==> config.mk <==
export PLATFORM = ihp-sg13g2
export DESIGN_NAME = dbi_ac_encoder_flat
export DESIGN_NICKNAME = d
export VERILOG_FILES = /design/src/rtl/dbi_ac_if.sv /design/src/rtl/dbi_ac_encoder.sv /design/src/flat_wrapper.sv
export SDC_FILE = /design/constraint.sdc
export NUM_CORES = 1
export LEC_CHECK = 0
export ABC_AREA = 1
export BUFFER_PORTS_ARGS = -buffer_cell sg13g2_buf_2
export CORE_UTILIZATION = 53
export CTS_BUF_LIST = sg13g2_buf_8
export CTS_CLUSTER_DIAMETER = 120
export DETAILED_ROUTE_END_ITERATION = 10
export PLACE_DENSITY = 0.79
export SLEW_MARGIN = 5
export SYNTH_ARGS = -nofsm -noshare
export SYNTH_HDL_FRONTEND = slang
export SYNTH_SLANG_ARGS = --single-unit
export TNS_END_PERCENT = 100
==> constraint.sdc <==
create_clock -name clk -period 3.1 [get_ports clk]
set_clock_uncertainty 0.05 [all_clocks]
set_input_delay 0.31 -clock clk [delete_from_list [all_inputs] [get_ports clk]]
set_output_delay 0.31 -clock clk [all_outputs]
set_load 0.03 [all_outputs]
==> src/rtl/dbi_ac_if.sv <==
// Valid/ready bus between the inversion-decision logic, the AC-DBI encoder stage and the sink.
// The master modport is the environment side: it drives upstream words and the sink's ready.
interface dbi_ac_if #(parameter int W = 8);
  logic         in_valid;
  logic         in_ready;
  logic [W-1:0] in_data;
  logic         out_valid;
  logic         out_ready;
  logic [W-1:0] out_data;
  logic         out_dbi;

  modport master (
    output in_valid, in_data, out_ready,
    input  in_ready, out_valid, out_data, out_dbi
  );

  modport slave (
    input  in_valid, in_data, out_ready,
    output in_ready, out_valid, out_data, out_dbi
  );
endinterface

==> src/rtl/dbi_ac_encoder.sv <==
// Registered AC-DBI encoder: sends each word or its complement, whichever toggles fewer bus
// lines (DBI line included), and keeps a saturating count of the toggles it causes.
module dbi_ac_lane (
  input  logic d_i,
  input  logic b_i,
  input  logic inv_i,
  output logic diff_o,
  output logic nxt_o,
  output logic tog_o
);
  assign diff_o = d_i ^ b_i;
  assign nxt_o  = d_i ^ inv_i;
  assign tog_o  = nxt_o ^ b_i;
endmodule

module dbi_ac_encoder #(
  parameter int W     = 8,
  parameter int CNT_W = 16
) (
  input  logic             clk,
  input  logic             rst_n,
  input  logic             dbi_en,
  input  logic             cnt_clr,
  dbi_ac_if.slave          bus,
  output logic [CNT_W-1:0] toggle_cnt
);
  // Wide enough for 0..W+1 toggles.
  localparam int PW = $clog2(W + 2);

  logic [W-1:0]     data_q, data_d, diff, tog;
  logic             dbi_q, vld_q, vld_d;
  logic [CNT_W-1:0] cnt_q, cnt_d, cnt_base;
  logic [CNT_W:0]   sum;
  logic [PW-1:0]    t, cost_n, cost_i, tcnt;
  logic             load, inv;

  function automatic logic [PW-1:0] popcnt(input logic [W-1:0] v);
    popcnt = '0;
    for (int i = 0; i < W; i++) popcnt = popcnt + PW'(v[i]);
  endfunction

  for (genvar g = 0; g < W; g++) begin : g_lane
    dbi_ac_lane u_lane (
      .d_i   (bus.in_data[g]),
      .b_i   (data_q[g]),
      .inv_i (inv),
      .diff_o(diff[g]),
      .nxt_o (data_d[g]),
      .tog_o (tog[g])
    );
  end

  assign bus.in_ready = !vld_q || bus.out_ready;
  assign load         = bus.in_valid && bus.in_ready;

  always_comb begin
    t      = popcnt(diff);
    cost_n = t + PW'(dbi_q);
    cost_i = PW'(W) - t + PW'(!dbi_q);
    // Ties keep the DBI line where it is so it does not toggle.
    inv    = dbi_en && ((cost_i < cost_n) || ((cost_i == cost_n) && dbi_q));
    tcnt   = popcnt(tog) + PW'(inv ^ dbi_q);
  end

  always_comb begin
    vld_d    = load ? 1'b1 : (bus.out_ready ? 1'b0 : vld_q);
    cnt_base = cnt_clr ? '0 : cnt_q;
    sum      = {1'b0, cnt_base} + (CNT_W+1)'(tcnt);
    cnt_d    = cnt_q;
    if (load)         cnt_d = sum[CNT_W] ? '1 : sum[CNT_W-1:0];
    else if (cnt_clr) cnt_d = '0;
  end

  always_ff @(posedge clk or negedge rst_n) begin
    if (!rst_n) begin
      data_q <= '0;
      dbi_q  <= 1'b0;
      vld_q  <= 1'b0;
      cnt_q  <= '0;
    end else begin
      vld_q <= vld_d;
      cnt_q <= cnt_d;
      if (load) begin
        data_q <= data_d;
        dbi_q  <= inv;
      end
    end
  end

  assign bus.out_valid = vld_q;
  assign bus.out_data  = data_q;
  assign bus.out_dbi   = dbi_q;
  assign toggle_cnt    = cnt_q;
endmodule

==> src/flat_wrapper.sv <==
// flat-port wrapper written by rule: the top's interface ports become plain ports
module dbi_ac_encoder_flat 
#(
  parameter int W     = 8,
  parameter int CNT_W = 16
)
  (clk, rst_n, dbi_en, cnt_clr, toggle_cnt, bus_in_valid, bus_in_data, bus_out_ready, bus_in_ready, bus_out_valid, bus_out_data, bus_out_dbi);
  dbi_ac_if #(.W(W)) bus_i ();
  input  logic clk;
  input  logic rst_n;
  input  logic dbi_en;
  input  logic cnt_clr;
  output logic [CNT_W-1:0] toggle_cnt;
  input wire logic [$bits(bus_i.in_valid)-1:0] bus_in_valid;
  input wire logic [$bits(bus_i.in_data)-1:0] bus_in_data;
  input wire logic [$bits(bus_i.out_ready)-1:0] bus_out_ready;
  output wire logic [$bits(bus_i.in_ready)-1:0] bus_in_ready;
  output wire logic [$bits(bus_i.out_valid)-1:0] bus_out_valid;
  output wire logic [$bits(bus_i.out_data)-1:0] bus_out_data;
  output wire logic [$bits(bus_i.out_dbi)-1:0] bus_out_dbi;
  assign bus_i.in_valid = bus_in_valid;
  assign bus_i.in_data = bus_in_data;
  assign bus_i.out_ready = bus_out_ready;
  assign bus_in_ready = bus_i.in_ready;
  assign bus_out_valid = bus_i.out_valid;
  assign bus_out_data = bus_i.out_data;
  assign bus_out_dbi = bus_i.out_dbi;
  dbi_ac_encoder #(.W(W), .CNT_W(CNT_W)) u_core (.clk(clk), .rst_n(rst_n), .dbi_en(dbi_en), .cnt_clr(cnt_clr), .bus(bus_i), .toggle_cnt(toggle_cnt));
endmodule
==> ihp-sg13g2_excerpts/config.mk <==
# Some lines of ihp-sg13g2/config.mk
# A value set with ?= is a default, which the design's own settings replace.
export DONT_USE_CELLS += \
sg13g2_lgcp_1 \
sg13g2_sighold \
sg13g2_slgcp_1 \
sg13g2_dfrbp_2
export IO_PLACER_V ?= Metal2
export IO_PLACER_H ?= Metal3
export CORE_MARGIN ?= 17.5
export PLACE_DENSITY ?= 0.65
export MIN_ROUTING_LAYER    ?= Metal2
export MAX_ROUTING_LAYER    ?= Metal5
==> ihp-sg13g2_excerpts/tech.lef <==
# Some lines of ihp-sg13g2/lef/sg13g2_tech.lef
LAYER Metal2
  TYPE ROUTING ;
  DIRECTION VERTICAL ;
  PITCH 0.48 ;
  WIDTH 0.20 ;
END Metal2
LAYER Metal3
  TYPE ROUTING ;
  DIRECTION HORIZONTAL ;
  PITCH 0.42 ;
  WIDTH 0.20 ;
END Metal3
LAYER Metal4
  TYPE ROUTING ;
  DIRECTION VERTICAL ;
  PITCH 0.48 ;
  WIDTH 0.20 ;
END Metal4
LAYER Metal5
  TYPE ROUTING ;
  DIRECTION HORIZONTAL ;
  PITCH 0.42 ;
  WIDTH 0.20 ;
END Metal5
# Some lines of ihp-sg13g2/lef/sg13g2_stdcell.lef
SITE CoreSite
  CLASS CORE ;
  SIZE 0.48 BY 3.78 ;
END CoreSite
==> ihp-sg13g2_excerpts/setRC.tcl <==
# Some lines of ihp-sg13g2/setRC.tcl
# Resistance in kohm and capacitance in pF, per um of wire. Final timing uses extracted values instead.
set_layer_rc -layer Metal2 -resistance 2.53519E-03 -capacitance 1.69121E-04
set_layer_rc -layer Metal3 -resistance 1.54329E-03 -capacitance 1.82832E-04
set_layer_rc -layer Metal4 -resistance 6.31424E-04 -capacitance 1.66454E-04
set_layer_rc -layer Metal5 -resistance 6.84051E-04 -capacitance 8.57431E-05
set_wire_rc -signal -resistance 2.07259E-03 -capacitance 1.73072E-04
set_wire_rc -clock -resistance 2.48603E-03 -capacitance 1.44812E-04
==> ihp-sg13g2_excerpts/cells.lib <==
/* An excerpt, not the whole library; the values are those that the flow read. It holds, for a
   selection of cell families, the type with the most total area after synthesis (run 1). It also
   covers part of the worst setup path after layout (run 1). Delay tables are given for some arcs of
   that path, cut to the rows and columns near its slews and loads. Of an arc's conditions, only
   those that set its delay on the path are kept. Other cells, attributes and tables are omitted. */
/* ihp-sg13g2/lib/sg13g2_stdcell_typ_1p20V_25C.lib */
library (sg13g2_stdcell_typ_1p20V_25C) {
  delay_model : table_lookup;
  capacitive_load_unit (1,pf);
  leakage_power_unit : "1pW";
  time_unit : "1ns";
  voltage_unit : "1V";
  input_threshold_pct_fall : 50;
  input_threshold_pct_rise : 50;
  nom_temperature : 25;
  nom_voltage : 1.2;
  output_threshold_pct_fall : 50;
  output_threshold_pct_rise : 50;
  slew_lower_threshold_pct_fall : 20;
  slew_lower_threshold_pct_rise : 20;
  slew_upper_threshold_pct_fall : 80;
  slew_upper_threshold_pct_rise : 80;
  operating_conditions (sg13g2_stdcell_typ_1p20V_25C) {
    process : 1;
    temperature : 25;
    voltage : 1.2;
  }
  lu_table_template (TIMING_DELAY_7x7ds1) {
    variable_1 : input_net_transition;
    variable_2 : total_output_net_capacitance;
  }
  cell (sg13g2_buf_1) {
    area : 7.2576;
    pin (X) {
      direction : "output";
      function : "A";
      timing () {
        related_pin : "A";
        timing_sense : positive_unate;
        timing_type : combinational;
        cell_fall (TIMING_DELAY_7x7ds1) {
          index_1 ("0.0186, 0.0966, 0.174");
          index_2 ("0.001, 0.0234, 0.039");
          values ( \
            "0.0526983, 0.107891, 0.142774", \
            "0.0854813, 0.142136, 0.177085", \
            "0.105421, 0.163464, 0.198522" \
          );
        }
      }
    }
    pin (A) {
      direction : "input";
      capacitance : 0.00226339;
    }
  }
  cell (sg13g2_dfrbpq_1) {
    area : 48.9888;
    cell_leakage_power : 510.516;
    pin (Q) {
      direction : "output";
      function : "IQ";
    }
    pin (CLK) {
      direction : "input";
      capacitance : 0.00276968;
    }
    pin (D) {
      direction : "input";
      capacitance : 0.00141962;
    }
    pin (RESET_B) {
      direction : "input";
      capacitance : 0.00508666;
    }
    ff (IQ,IQN) {
      clear : "RESET_B'";
      clocked_on : "CLK";
      next_state : "D";
    }
  }
  cell (sg13g2_nand2_1) {
    area : 7.2576;
    cell_leakage_power : 81.2456;
    pin (Y) {
      direction : "output";
      function : "!(A*B)";
    }
    pin (A) {
      direction : "input";
      capacitance : 0.00288593;
    }
    pin (B) {
      direction : "input";
      capacitance : 0.00297812;
    }
  }
  cell (sg13g2_nand2_2) {
    area : 10.8864;
    pin (Y) {
      direction : "output";
      function : "!(A*B)";
      timing () {
        related_pin : "A";
        timing_sense : negative_unate;
        timing_type : combinational;
        cell_rise (TIMING_DELAY_7x7ds1) {
          index_1 ("0.0186, 0.0966");
          index_2 ("0.001, 0.0468");
          values ( \
            "0.0204448, 0.0866931", \
            "0.0389719, 0.129352" \
          );
        }
      }
    }
    pin (A) {
      direction : "input";
      capacitance : 0.00559162;
    }
    pin (B) {
      direction : "input";
      capacitance : 0.00571313;
    }
  }
  cell (sg13g2_nor2b_2) {
    area : 12.7008;
    pin (Y) {
      direction : "output";
      function : "!(A+!B_N)";
      timing () {
        related_pin : "A";
        timing_sense : negative_unate;
        timing_type : combinational;
        cell_fall (TIMING_DELAY_7x7ds1) {
          index_1 ("0.0186, 0.0966, 0.174");
          index_2 ("0.001, 0.0468, 0.078");
          values ( \
            "0.0200522, 0.0762119, 0.112291", \
            "0.0392955, 0.122412, 0.161426", \
            "0.0494213, 0.157155, 0.202748" \
          );
        }
      }
    }
    pin (A) {
      direction : "input";
      capacitance : 0.00567165;
    }
    pin (B_N) {
      direction : "input";
      capacitance : 0.00268047;
    }
  }
  cell (sg13g2_xnor2_1) {
    area : 14.5152;
    cell_leakage_power : 194.767;
    pin (Y) {
      direction : "output";
      function : "!(A^B)";
    }
    pin (A) {
      direction : "input";
      capacitance : 0.00562179;
    }
    pin (B) {
      direction : "input";
      capacitance : 0.00508831;
    }
  }
  cell (sg13g2_xor2_1) {
    area : 14.5152;
    pin (X) {
      direction : "output";
      function : "(A^B)";
      timing () {
        related_pin : "A";
        timing_sense : positive_unate;
        timing_type : combinational;
        when : "!B";
        cell_rise (TIMING_DELAY_7x7ds1) {
          index_1 ("0.0186, 0.0966, 0.174");
          index_2 ("0.001, 0.0234, 0.039");
          values ( \
            "0.0718354, 0.20564, 0.296091", \
            "0.108702, 0.241829, 0.332504", \
            "0.133612, 0.266107, 0.356604" \
          );
        }
      }
    }
    pin (A) {
      direction : "input";
      capacitance : 0.00574527;
    }
    pin (B) {
      direction : "input";
      capacitance : 0.00513561;
    }
  }
}
* After elaboration in Yosys (flattened, before gate mapping)
Index checks and enable logic that the tools add are counted.
** Storage, ports and cells
- Register bits :: 26
- Input bits :: 14
- Output and inout bits :: 27
** Operators by class
- Order comparisons :: 1
- Equality and inequality tests :: 1
- Multiplexer cells :: 5
- $add $sub $neg :: 19
- Reduce and logical (&&, ||, !) cells :: 8
- Bitwise logic cells :: 25
** Operators by type and width (count)
- adder 4 x 1 -> 4 bit :: 14
- two-way mux 16 bit :: 3
- bitwise XOR 1 bit :: 25
- adder 16 x 4 -> 17 bit :: 1
- adder 1 x 1 -> 2 bit :: 2
- adder 4 bit :: 1
- == test 4 bit :: 1
- < comparator 4 bit :: 1
- subtractor 4 bit, first input constant :: 1
- logical AND 1 bit :: 3
- zero test 1 bit :: 2
- logical OR 1 bit :: 2
- two-way mux 1 bit :: 2
- nonzero test 2 bit :: 1

* Logic depth before layout (Yosys ltp)
Gate-level depths: netlist (run 1).
- Depth after elaboration :: 27
- Depth in mapped cells :: 38
- Mapped depth without buffers :: 38

* By module
A second synthesis (run 1) with hierarchy kept.
** Unflattened totals
- Cells, all modules :: 330
- Area, all modules :: 3924.4 um^2
** Modules (own cells, without submodules)
- dbi_ac_encoder :: cells each 242, instances 1, seq. area each 1273.7 um^2, area each 3213.2 um^2
- dbi_ac_lane :: cells each 11, instances 8, seq. area each 0.0 um^2, area each 88.9 um^2

* Least setup slack after synthesis (run 1)
OpenSTA, ideal clock, no wires.
- Kind :: in2reg
- From :: in bus_in_data[7]
- To :: reg u_core.cnt_q[5], in the netlist u_core.toggle_cnt[5]
- Arrival :: 2.999 ns
- Setup time :: 0.123 ns
- Buffers on the path :: 1
- Required time :: 2.927 ns
- Path slack :: -0.072 ns
- Cell stages on the path :: 33
- Cell sequence :: xnor2_1 -> inv_1 -> nand3_1 -> nand3_1 -> inv_1 -> nand2_2 -> inv_2 -> o21ai_1 -> xnor2_1 -> inv_2 -> xnor2_1 -> nand3_1 -> nand2_1 -> buf_8 -> xnor2_1 -> nand3_1 -> nand2_1 -> nand2_2 -> nand2_1 -> nand2_2 -> nand2_1 -> nand2_2 -> nand2_2 -> xnor2_1 -> xnor2_1 -> nand3_1 -> nand2_2 -> a21oi_2 -> nor2b_2 -> nor2b_2 -> nor3_2 -> nand2_2 -> nand3_1
** Between the ends
- Word-level cells in the longest chain between the ends :: 21
- Elaborated cells on any way between the ends :: 38
- Those cells by class :: 13 x add/sub; 1 x order compare; 1 x eq/ne; 2 x mux; 18 x bitwise; 3 x reduce/logical
** Ends and longest elaborated chain
- from (decl) :: RTL line flat_wrapper.sv:15 : input wire logic [$bits(bus_i.in_data)-1:0] bus_in_data;
- branches (longest 17 deep; another with adder 4 x 1 -> 4 bit)
- adder 4 bit (*) :: RTL line dbi_ac_encoder.sv:62 : tcnt = popcnt(tog) + PW'(inv ^ dbi_q);
- adder 16 x 4 -> 17 bit (*) :: RTL line dbi_ac_encoder.sv:68 : sum = {1'b0, cnt_base} + (CNT_W+1)'(tcnt);
- two-way mux 16 bit (*) (2 in a row) :: RTL line dbi_ac_encoder.sv:70 : if (load) cnt_d = sum[CNT_W] ? '1 : sum[CNT_W-1:0];
- net u_core.cnt_d[5] :: RTL line dbi_ac_encoder.sv:32 : logic [CNT_W-1:0] cnt_q, cnt_d, cnt_base;
- to (signal assigned) :: RTL line dbi_ac_encoder.sv:82 : cnt_q <= cnt_d;
- to (decl) :: RTL line dbi_ac_encoder.sv:32
Mark *: on every way through the listed nets, which the timed path passes.
A chain may end at the register's enable or synchronous reset.

* Worst setup path in the final report (run 1)
- From :: in bus_in_data[0]
- To :: reg u_core.cnt_q[2], in the netlist u_core.toggle_cnt[2]
** Between the ends
- Word-level cells in the longest chain between the ends :: 27
- Elaborated cells on any way between the ends :: 44
- Those cells by class :: 19 x add/sub; 1 x order compare; 1 x eq/ne; 2 x mux; 18 x bitwise; 3 x reduce/logical
** Ends and longest elaborated chain (RTL line)
- branches (longest 23 deep; another with adder 4 x 1 -> 4 bit)
- adder 4 bit (*) :: dbi_ac_encoder.sv:62
- adder 16 x 4 -> 17 bit (*) :: dbi_ac_encoder.sv:68
- two-way mux 16 bit (*) (2 in a row) :: dbi_ac_encoder.sv:70
- net u_core.cnt_d[2] :: dbi_ac_encoder.sv:32
Marks and branches as above.

* The excerpt's cells in the synthesized netlist (run 1)
** Cells by type
- dfrbpq_1 :: count 26, total area 1273.7 um^2
- nand2_1 :: count 64, total area 464.5 um^2
- xnor2_1 :: count 26, total area 377.4 um^2
- xor2_1 :: count 14, total area 203.2 um^2
- nand2_2 :: count 11, total area 119.8 um^2
- buf_1 :: count 12, total area 87.1 um^2
- nor2b_2 :: count 3, total area 38.1 um^2
- other types (16) :: count 167, total area 1353.5 um^2
- all cells :: count 323, total area 3917.3 um^2

* Worst setup path after layout (run 1), arc by arc
Loads are pin plus wire capacitance. Wire resistance can move a delay away from a plain table lookup.
** Start of the path
- Kind :: in2reg
- Input arrival :: 0.3100 ns
** Arcs
- buf_2 :: arc A -> X, edges rise -> rise, input wire delay 0.0000 ns, input slew 0.0001 ns, fanout 3, output load 0.0191 pF, arc delay 0.0747 ns
- xor2_1 :: arc A -> X, edges rise -> rise, input wire delay 0.0001 ns, input slew 0.0482 ns, fanout 2, output load 0.0101 pF, arc delay 0.1398 ns
- nand2_2 :: arc B -> Y, edges rise -> fall, input wire delay 0.0000 ns, input slew 0.1080 ns, fanout 4, output load 0.0196 pF, arc delay 0.1059 ns
- buf_1 :: arc A -> X, edges fall -> fall, input wire delay 0.0002 ns, input slew 0.0864 ns, fanout 1, output load 0.0038 pF, arc delay 0.0883 ns
- nand3_1 :: arc A -> Y, edges fall -> rise, input wire delay 0.0000 ns, input slew 0.0241 ns, fanout 2, output load 0.0085 pF, arc delay 0.0490 ns
- nand3_1 :: arc A -> Y, edges rise -> fall, input wire delay 0.0001 ns, input slew 0.0720 ns, fanout 2, output load 0.0082 pF, arc delay 0.1079 ns
- nand3_1 :: arc B -> Y, edges fall -> rise, input wire delay 0.0001 ns, input slew 0.1022 ns, fanout 3, output load 0.0126 pF, arc delay 0.0999 ns
- inv_1 :: arc A -> Y, edges rise -> fall, input wire delay 0.0001 ns, input slew 0.0814 ns, fanout 1, output load 0.0070 pF, arc delay 0.0552 ns
- a21oi_2 :: arc B1 -> Y, edges fall -> rise, input wire delay 0.0001 ns, input slew 0.0381 ns, fanout 2, output load 0.0126 pF, arc delay 0.0819 ns
- xnor2_1 :: arc A -> Y, edges rise -> rise, input wire delay 0.0001 ns, input slew 0.0797 ns, fanout 2, output load 0.0135 pF, arc delay 0.1517 ns
- nor2b_2 :: arc B_N -> Y, edges rise -> rise, input wire delay 0.0002 ns, input slew 0.1490 ns, fanout 2, output load 0.0100 pF, arc delay 0.1606 ns
- nor2b_2 :: arc A -> Y, edges rise -> fall, input wire delay 0.0000 ns, input slew 0.0664 ns, fanout 1, output load 0.0078 pF, arc delay 0.0426 ns
- [... 12 more ...]
- nand2b_1 :: arc B -> Y, edges rise -> fall, input wire delay 0.0000 ns, input slew 0.0240 ns, fanout 1, output load 0.0072 pF, arc delay 0.0658 ns
- nand2_2 :: arc A -> Y, edges fall -> rise, input wire delay 0.0001 ns, input slew 0.0551 ns, fanout 3, output load 0.0142 pF, arc delay 0.0513 ns
- nand3_1 :: arc A -> Y, edges rise -> fall, input wire delay 0.0002 ns, input slew 0.0510 ns, fanout 2, output load 0.0118 pF, arc delay 0.1222 ns
- nand3_1 :: arc B -> Y, edges fall -> rise, input wire delay 0.0001 ns, input slew 0.1194 ns, fanout 2, output load 0.0115 pF, arc delay 0.1014 ns
- a21oi_2 :: arc A1 -> Y, edges rise -> fall, input wire delay 0.0001 ns, input slew 0.0800 ns, fanout 2, output load 0.0123 pF, arc delay 0.0847 ns
- nor2b_2 :: arc A -> Y, edges fall -> rise, input wire delay 0.0002 ns, input slew 0.0620 ns, fanout 1, output load 0.0062 pF, arc delay 0.0585 ns
- nor2b_2 :: arc A -> Y, edges rise -> fall, input wire delay 0.0000 ns, input slew 0.0501 ns, fanout 4, output load 0.0215 pF, arc delay 0.0577 ns
- nor3_2 :: arc C -> Y, edges fall -> rise, input wire delay 0.0001 ns, input slew 0.0491 ns, fanout 2, output load 0.0085 pF, arc delay 0.0896 ns
- buf_2 :: arc A -> X, edges rise -> rise, input wire delay 0.0001 ns, input slew 0.0922 ns, fanout 1, output load 0.0078 pF, arc delay 0.1019 ns
- nand2_2 :: arc A -> Y, edges rise -> fall, input wire delay 0.0001 ns, input slew 0.0303 ns, fanout 2, output load 0.0204 pF, arc delay 0.0746 ns
- buf_8 :: arc A -> X, edges fall -> fall, input wire delay 0.0004 ns, input slew 0.0746 ns, fanout 7, output load 0.0473 pF, arc delay 0.1061 ns
- o21ai_1 :: arc B1 -> Y, edges fall -> rise, input wire delay 0.0004 ns, input slew 0.0336 ns, fanout 1, output load 0.0035 pF, arc delay 0.0398 ns
** End of the path
- Arrival :: 3.6411 ns
- Required time :: 3.0652 ns
- Path slack :: -0.5760 ns

==> results of run 1 <==
## metrics by stage
stage	cell area, µm²	instances
2_1_floorplan	3920	323
3_3_place_gp	4660	415
3_5_place_dp	4660	415
4_1_cts	4890	425
5_1_grt	5150	454
6_report	5150	454
## worst max-delay path by stage
| stage | startpoint | to | slack (ps) | depth (start not counted) |
|---|---|---|---|---|
| 2_1_floorplan | bus_in_data[0] | u_core.toggle_cnt[5] | -70 | 32 |
| 3_3_place_gp | bus_in_data[1] | u_core.toggle_cnt[13] | -290 | 33 |
| 3_5_place_dp | bus_in_data[1] | u_core.toggle_cnt[14] | -530 | 34 |
| 4_1_cts | u_core.bus.out_data[1] | u_core.toggle_cnt[6] | -280 | 31 |
| 5_1_grt | u_core.bus.out_data[1] | u_core.toggle_cnt[2] | -900 | 35 |
| 6_report | bus_in_data[0] | u_core.toggle_cnt[2] | -580 | 36 |
## state kept, by name (all words and copies together), names as in the netlist
register	cells
u_core.bus.out_valid	1
u_core.bus.out_dbi	1
u_core.bus.out_data	8
u_core.toggle_cnt	16
## Yosys cell counts (all sizes together)
cell type   n  area share
nand3      50        0.12
xor2       14       0.052
or2         1      0.0023
and2        2      0.0046
nand4       1      0.0028
buf        13       0.028
nand2      75        0.15
nor2       28       0.054
inv        43       0.061
xnor2      26       0.096
a21oi      19       0.047
nor3        2      0.0065
nand2b      3      0.0069
nor2b      11       0.028
dfrbpq     26        0.33
o21ai       9       0.021
## repair_timing
item	4_1_cts	5_1_grt
endpoints found under the setup margin	16	16
pin swaps	16	18
hold buffers	0	0
gates resized for setup	17	14
setup buffers	3	29
## layer usage
layer,vias to the layer above,track usage,part of all wire
Metal1,1295,-,-
Metal4,0,0.00229,0.073
Metal5,-,0,0
Metal3,101,0.112,0.41
Metal2,1115,0.199,0.52
## final cells by class
| type | count | area share |
|---|---|---|
| Timing Repair Buffer | 137 | 0.219 |
| Clock inverter | 2 | 0.00211 |
| Sequential cell | 26 | 0.247 |
| Multi-Input combinational cell | 241 | 0.462 |
| Clock buffer | 5 | 0.0229 |
| Inverter | 43 | 0.0468 |
## kinds of logic (layout without fill, tap and decap cells)
family                    count (synthesis)  after routing  synth area share
AOI/OAI and AO/OA                        28             28            0.0676
xor gates and xnor gates                 40             40             0.148
buffers and inverters                    56            187            0.0889
DFF                                      26             26             0.325
and+or+nand+nor                         173            173             0.370
## cells in the final DEF, fill, tap and decap left out, drive strengths merged
master,instances
buf,142
nand2,75
nand3,50
inv,45
nor2,28
xnor2,26
dfrbpq,26
a21oi,19
xor2,14
nor2b,11
o21ai,9
nand2b,3
and2,2
nor3,2
or2,1
nand4,1
## tightest hold or removal path, delay by kind of cell (launching register included)
| kind | cells | cell delay [ps] |
|---|---|---|
| flip-flops | 1 | 180 |
| AND/OR/NAND/NOR | 1 | 50 |
| AO/OA/AOI/OAI | 1 | 50 |
==> results.cfg, run 1 <==
[layout]
regArea_um2 = 1280
areaGrowthSynthToFinish_pct = 31.6
fill_cells = 353
antenna_cells = 0
fin_util = 0.725
nNetsFinal = 468
multi_input_area_um2 = 2380
drive_gt1_frac = 0.216

[global_routing]
antenna_found_initial = 0
grt_max_degree = 9
grt_overflow_total = 0
grt_first_pass_wirelength_mm = 12.8
global_route.usage.total = 0.0757
grt_pass1_vias = 2253

[synthesis]
yosys_warnings = 1
syn_area_um2 = 3920
ys_ff_latch = 26
syn_avg_cell_area_um2 = 12.1
synth-seq-area-share = 0.325
synth_nets = 337
syn_inst = 323
ys_types = 23

[routing]
wl_metal2_mm = 4.61
drt_iter0_drc = 141
vias = 2511
routedWlPerCell_um = 19.6
wl_metal4_um = 647
drt_pass1_iterations = 4
ant_nets = 0
drc = 0
wirelength_mm = 8.90
metal3_length_mm = 3.64
viasPerCell = 5.53

[sta]
drv_fanout = 0
finalHoldViolations = 0
relSlewSlack = 0.909
fin_setup_tns_ps = -9770
rsz0062_at_grt = yes
layout_setup_ws_ps = -576
setup_viol = 18
worstMarginPinSlew_ps = 227
finalCritPeriodShare = 1.19
min_period_ps = 3680
max_freq_ghz = 0.272
finalMaxSlewViolations = 0
worst_hold_slack_ps = 269

[floorplanning]
rows = 22
fp.dieH_um = 121
fp.dieW_um = 121
ioPinCount = 41
coreArea_um2 = 7110
initial_core_util = 0.551
tap_cells = 0
die_area_um2 = 14600

[worst_setup_path]
critPathLaunchType = primary input
r2r-end = u_core.toggle_cnt[2]
slowest_stage = nand3_1
slowest_delay_ps = 190
r2r-start = u_core.bus.out_data[1]
crit_top_cell = nand3_1
crit_arrival_ps = 3640
path_class = in2reg
rr_worst_depth = 35
cp.required_ps = 3070
crit_path_max_fanout = 7
crit_path_end_kind = flip-flop
cpLargestDelayFamily = simple AND/OR/NAND/NOR gates
cp_num_buf_inv = 8
r2r_slack_ps = -570

[status]
violations = setup timing
status = finished with violations

[clock_network]
cts_sinks = 26
clkTransAtPathRegs_ps = 30
cts_tree = done
cts_buffer_depth = 2
cts_made_buffers = 5
cts_root_buf = buf_8
htree_levels = 2
clk_latency_ps = 150

[placed_design]
io_buffer_count = 40
gp_congestion = 0.491
dp_hpwl_mm = 6.27
dp_slack_ps = -531

[min_path]
hold_path_end = u_core.toggle_cnt[15]
hp-start = u_core.toggle_cnt[15]
hp-class = reg2reg
whs_path_depth = 2

[flow_run]
cap_violations = 0
Power of run 1 is not shown: default switching activity piles up to over one toggle a cycle in this logic, so the estimate is an artifact.
==> run 2, diff against run 1 <==
--- a/config.mk
+++ b/config.mk
@@ -7,11 +7,11 @@
 export LEC_CHECK = 0
 export ABC_AREA = 1
 export BUFFER_PORTS_ARGS = -buffer_cell sg13g2_buf_2
-export CORE_UTILIZATION = 53
+export CORE_UTILIZATION = 45
 export CTS_BUF_LIST = sg13g2_buf_8
 export CTS_CLUSTER_DIAMETER = 120
 export DETAILED_ROUTE_END_ITERATION = 10
-export PLACE_DENSITY = 0.79
+export PLACE_DENSITY = 0.69
 export SLEW_MARGIN = 5
 export SYNTH_ARGS = -nofsm -noshare
 export SYNTH_HDL_FRONTEND = slang
==> results.cfg, run 2 (synthesis gave the netlist of run 1 again) <==
[status]
status = finished with violations
violations = setup timing

[sta]
rsz0062_at_grt = yes
worstMarginPinSlew_ps = 226
setup_viol = 16
finalCritPeriodShare = 1.13
finalHoldViolations = 0
relSlewSlack = 0.910
fin_setup_tns_ps = -6040
finalMaxSlewViolations = 0
max_freq_ghz = 0.286
min_period_ps = 3500
drv_fanout = 0
layout_setup_ws_ps = -399

[floorplanning]
fp.dieH_um = 128
tap_cells = 0
fp.dieW_um = 128
die_area_um2 = 16500
rows = 24
initial_core_util = 0.466
coreArea_um2 = 8400
ioPinCount = 41

[clock_network]
cts_root_buf = buf_8
cts_made_buffers = 5
cts_sinks = 26
htree_levels = 2
cts_tree = done
cts_buffer_depth = 2
clkTransAtPathRegs_ps = 30
clk_latency_ps = 140

[worst_setup_path]
slowest_stage = xor2_1
r2r_slack_ps = -390
cp.required_ps = 3070
crit_arrival_ps = 3470
r2r-end = u_core.toggle_cnt[2]
crit_path_max_fanout = 7
critPathLaunchType = primary input
cp_num_buf_inv = 7
slowest_delay_ps = 140
r2r-start = u_core.bus.out_data[1]
rr_worst_depth = 39
cpLargestDelayFamily = simple AND/OR/NAND/NOR gates
crit_path_end_kind = flip-flop
crit_top_cell = nand2_2
path_class = in2reg

[global_routing]
grt_pass1_vias = 2435
global_route.usage.total = 0.0719
grt_max_degree = 9
antenna_found_initial = 0
grt_overflow_total = 0
grt_first_pass_wirelength_mm = 13.8

[layout]
final_cell_mix = 101 x buf_1, 56 x nand2_1, 50 x nand3_1
fill_cells = 482
final_common_cell = buf_1
fin_util = 0.619
areaGrowthSynthToFinish_pct = 32.7
drive_gt1_frac = 0.186
antenna_cells = 0
largest_reg_flops = 16
final_cell_count_no_fill = 462
nNetsFinal = 476

[routing]
drt_pass1_iterations = 4
drc = 0
ant_nets = 0
wirelength_mm = 8.23
vias = 2395
routedWlPerCell_um = 17.8
viasPerCell = 5.18
drt_iter0_drc = 70

[placed_design]
dp_cells = 422
io_buffer_count = 40
gp_congestion = 0.502
dp_hpwl_mm = 6.34

[min_path]
hp-class = reg2reg
hold_path_end = u_core.toggle_cnt[15]
hp-start = u_core.toggle_cnt[15]
whs_path_depth = 2

[flow_run]
cap_violations = 0
[run 2: what timing repair did]
action | 4_1_cts | 5_1_grt
pin swaps | 13 | 29
setup buffers | 25 | 10
hold buffers | 0 | 0
setup endpoints to repair | 16 | 16
gates cloned | 0 | 0
gates resized for setup | 7 | 13
[run 2: through the flow]
stage	cell area [µm²]	hold slack, ps	setup slack, ps
floorplan	3920	247	-70.6
global placement	4720	251	-385
detailed placement	4720	254	-440
CTS	5070	265	-240
global route	5200	285	-758
finish	5200	266	-399
[run 2: cell type report]
cell class	count	area, µm²	share of cell area
clock inverters	2	10.9	0.00209
repair buffers	145	1200	0.232
multi-input cells	241	2350	0.452
flip-flops and latches	26	1280	0.246
clock buffers	5	118	0.0227
inverters	43	240	0.0461
[run 2: metal layers]
metal	wire length [µm]	vias to the layer above	track usage
Metal5	0	-	0
Metal4	219	0	0
Metal3	3440	40	0.108
Metal1	-	1310	-
Metal2	4560	1045	0.189
[run 2: how the worst max path moves through the flow]
stage | end | cells past startpoint | slack (ps) | startpoint
2_1_floorplan | u_core.toggle_cnt[5] | 32 | -70 | bus_in_data[0]
3_3_place_gp | u_core.toggle_cnt[13] | 31 | -380 | bus_in_data[0]
3_5_place_dp | u_core.toggle_cnt[13] | 31 | -440 | bus_in_data[0]
4_1_cts | u_core.toggle_cnt[13] | 34 | -240 | bus_in_data[0]
5_1_grt | u_core.toggle_cnt[0] | 34 | -760 | u_core.bus.out_data[1]
6_report | u_core.toggle_cnt[2] | 40 | -400 | bus_in_data[0]
[run 2: worst min-delay path, cell delays in order, from the launching register on]
cell and delay (ps):
dfrbpq_1 170, nand2_1 60, o21ai_1 50
Power of run 2 is left out for the same reason.
==> run 3, diff against run 2 <==
--- a/config.mk
+++ b/config.mk
@@ -11,6 +11,7 @@
 export CTS_BUF_LIST = sg13g2_buf_8
 export CTS_CLUSTER_DIAMETER = 120
 export DETAILED_ROUTE_END_ITERATION = 10
+export MAX_ROUTING_LAYER = Metal4
 export PLACE_DENSITY = 0.69
 export SLEW_MARGIN = 5
 export SYNTH_ARGS = -nofsm -noshare
==> results.cfg, run 3 (synthesis gave the netlist of run 1 again) <==
[status]
status = finished with violations
violations = setup timing

[placed_design]
gp_congestion = 0.623
place_area_um2 = 4720
dp_slack_ps = -440
io_buffer_count = 40
dp_hpwl_mm = 6.34

[worst_setup_path]
crit_top_cell = nand2_2
path_class = in2reg
crit_path_max_fanout = 7
rr_worst_depth = 39
crit_arrival_ps = 3470
slowest_delay_ps = 140
cp.required_ps = 3070
slowest_stage = xor2_1
r2r-end = u_core.toggle_cnt[2]
critPathLaunchType = primary input
r2r_slack_ps = -390
r2r-start = u_core.bus.out_data[1]
crit_path_end_kind = flip-flop

[layout]
antenna_cells = 0
fin_area_um2 = 5220
drive_gt1_frac = 0.188
nNetsFinal = 478
final_common_cell = buf_1
final_cell_mix = 103 x buf_1, 55 x nand2_1, 50 x nand3_1
largest_reg_flops = 16
areaGrowthSynthToFinish_pct = 33.2

[floorplanning]
rows = 24
fp.dieW_um = 128
tap_cells = 0
initial_core_util = 0.466
die_area_um2 = 16500
ioPinCount = 41
fp.dieH_um = 128
coreArea_um2 = 8400

[sta]
worst_hold_slack_ps = 271
rsz0062_at_grt = yes
max_freq_ghz = 0.286
finalCritPeriodShare = 1.13
setup_viol = 16
min_period_ps = 3500
fin_setup_tns_ps = -6040
relSlewSlack = 0.904
finalMaxSlewViolations = 0
finalHoldViolations = 0
drv_fanout = 0
worstMarginPinSlew_ps = 241
layout_setup_ws_ps = -397

[clock_network]
cts_made_buffers = 5
clk_latency_ps = 140
cts_buffer_depth = 2
cts_sinks = 26
clkTransAtPathRegs_ps = 30
cts_tree = done
htree_levels = 2
holdBufCountCts = 0
cts_root_buf = buf_8

[global_routing]
antenna_found_initial = 0
global_route.usage.total = 0.100
grt_overflow_total = 0
grt_max_degree = 9
grt_first_pass_wirelength_mm = 13.8
grt_pass1_vias = 2462

[routing]
wl_metal4_um = 201
ant_nets = 0
wl_metal2_mm = 4.70
wirelength_mm = 8.29
vias = 2382
drc = 0
metal3_length_mm = 3.39
dr.max_layer_used = Metal4
drt_iter0_drc = 66
routedWlPerCell_um = 17.9
drt_pass1_iterations = 4
viasPerCell = 5.13

[min_path]
hp-class = reg2reg
hold_path_end = u_core.toggle_cnt[15]
hp-start = u_core.toggle_cnt[15]
whs_path_depth = 2

[flow_run]
cap_violations = 0
==> run 3: cell types whose count changed in the layout (fill, tap and decap cells not counted), sizes merged <==
cell,delta
buf,+2
==> run 3: worst max-delay path, delay by kind of cell <==
| kind | cells | cell delay [ps] |
|---|---|---|
| xor+xnor | 1 | 140 |
| simple gates | 27 | 1990 |
| compound gates | 5 | 390 |
| buf+inv | 7 | 600 |
==> run 3: what timing repair did <==
| action | CTS | global route |
|---|---|---|
| pin swaps | 13 | 29 |
| endpoints found under the hold margin | 0 | 0 |
| resized for setup | 7 | 14 |
| setup buffers | 25 | 12 |
| endpoints found under the setup margin | 16 | 16 |
==> run 3: cell type report <==
type                            instances  area [µm²]
Inverter                               43         240
Clock inverter                          2        10.9
Sequential cell                        26        1280
Clock buffer                            5         118
Fill cell                             484        3190
Multi-Input combinational cell        241        2350
Timing Repair Buffer                  147        1220
==> run 3: how the worst max path moves through the flow <==
stage,start,endpoint,slack [ps]
floorplan,bus_in_data[0],u_core.toggle_cnt[5],-70
global placement,bus_in_data[0],u_core.toggle_cnt[13],-380
detailed placement,bus_in_data[0],u_core.toggle_cnt[13],-440
CTS,bus_in_data[0],u_core.toggle_cnt[13],-240
global route,u_core.bus.out_data[1],u_core.toggle_cnt[4],-750
finish,bus_in_data[0],u_core.toggle_cnt[2],-400
==> run 3: metrics by stage <==
| stage | utilization | std cells |
|---|---|---|
| final | 0.621 | 464 |
| after global routing | 0.621 | 464 |
| after CTS | 0.604 | 454 |
| after detailed placement | 0.562 | 422 |
| after global placement | 0.562 | 422 |
| after floorplan | - | 323 |
==> run 3: per-layer routing <==
layer,vias to the layer above,global-route usage
Metal1,1310,-
Metal2,1018,0.190
Metal3,54,0.108
Metal4,0,0
Metal5,-,-
Power of run 3 is left out for the same reason.
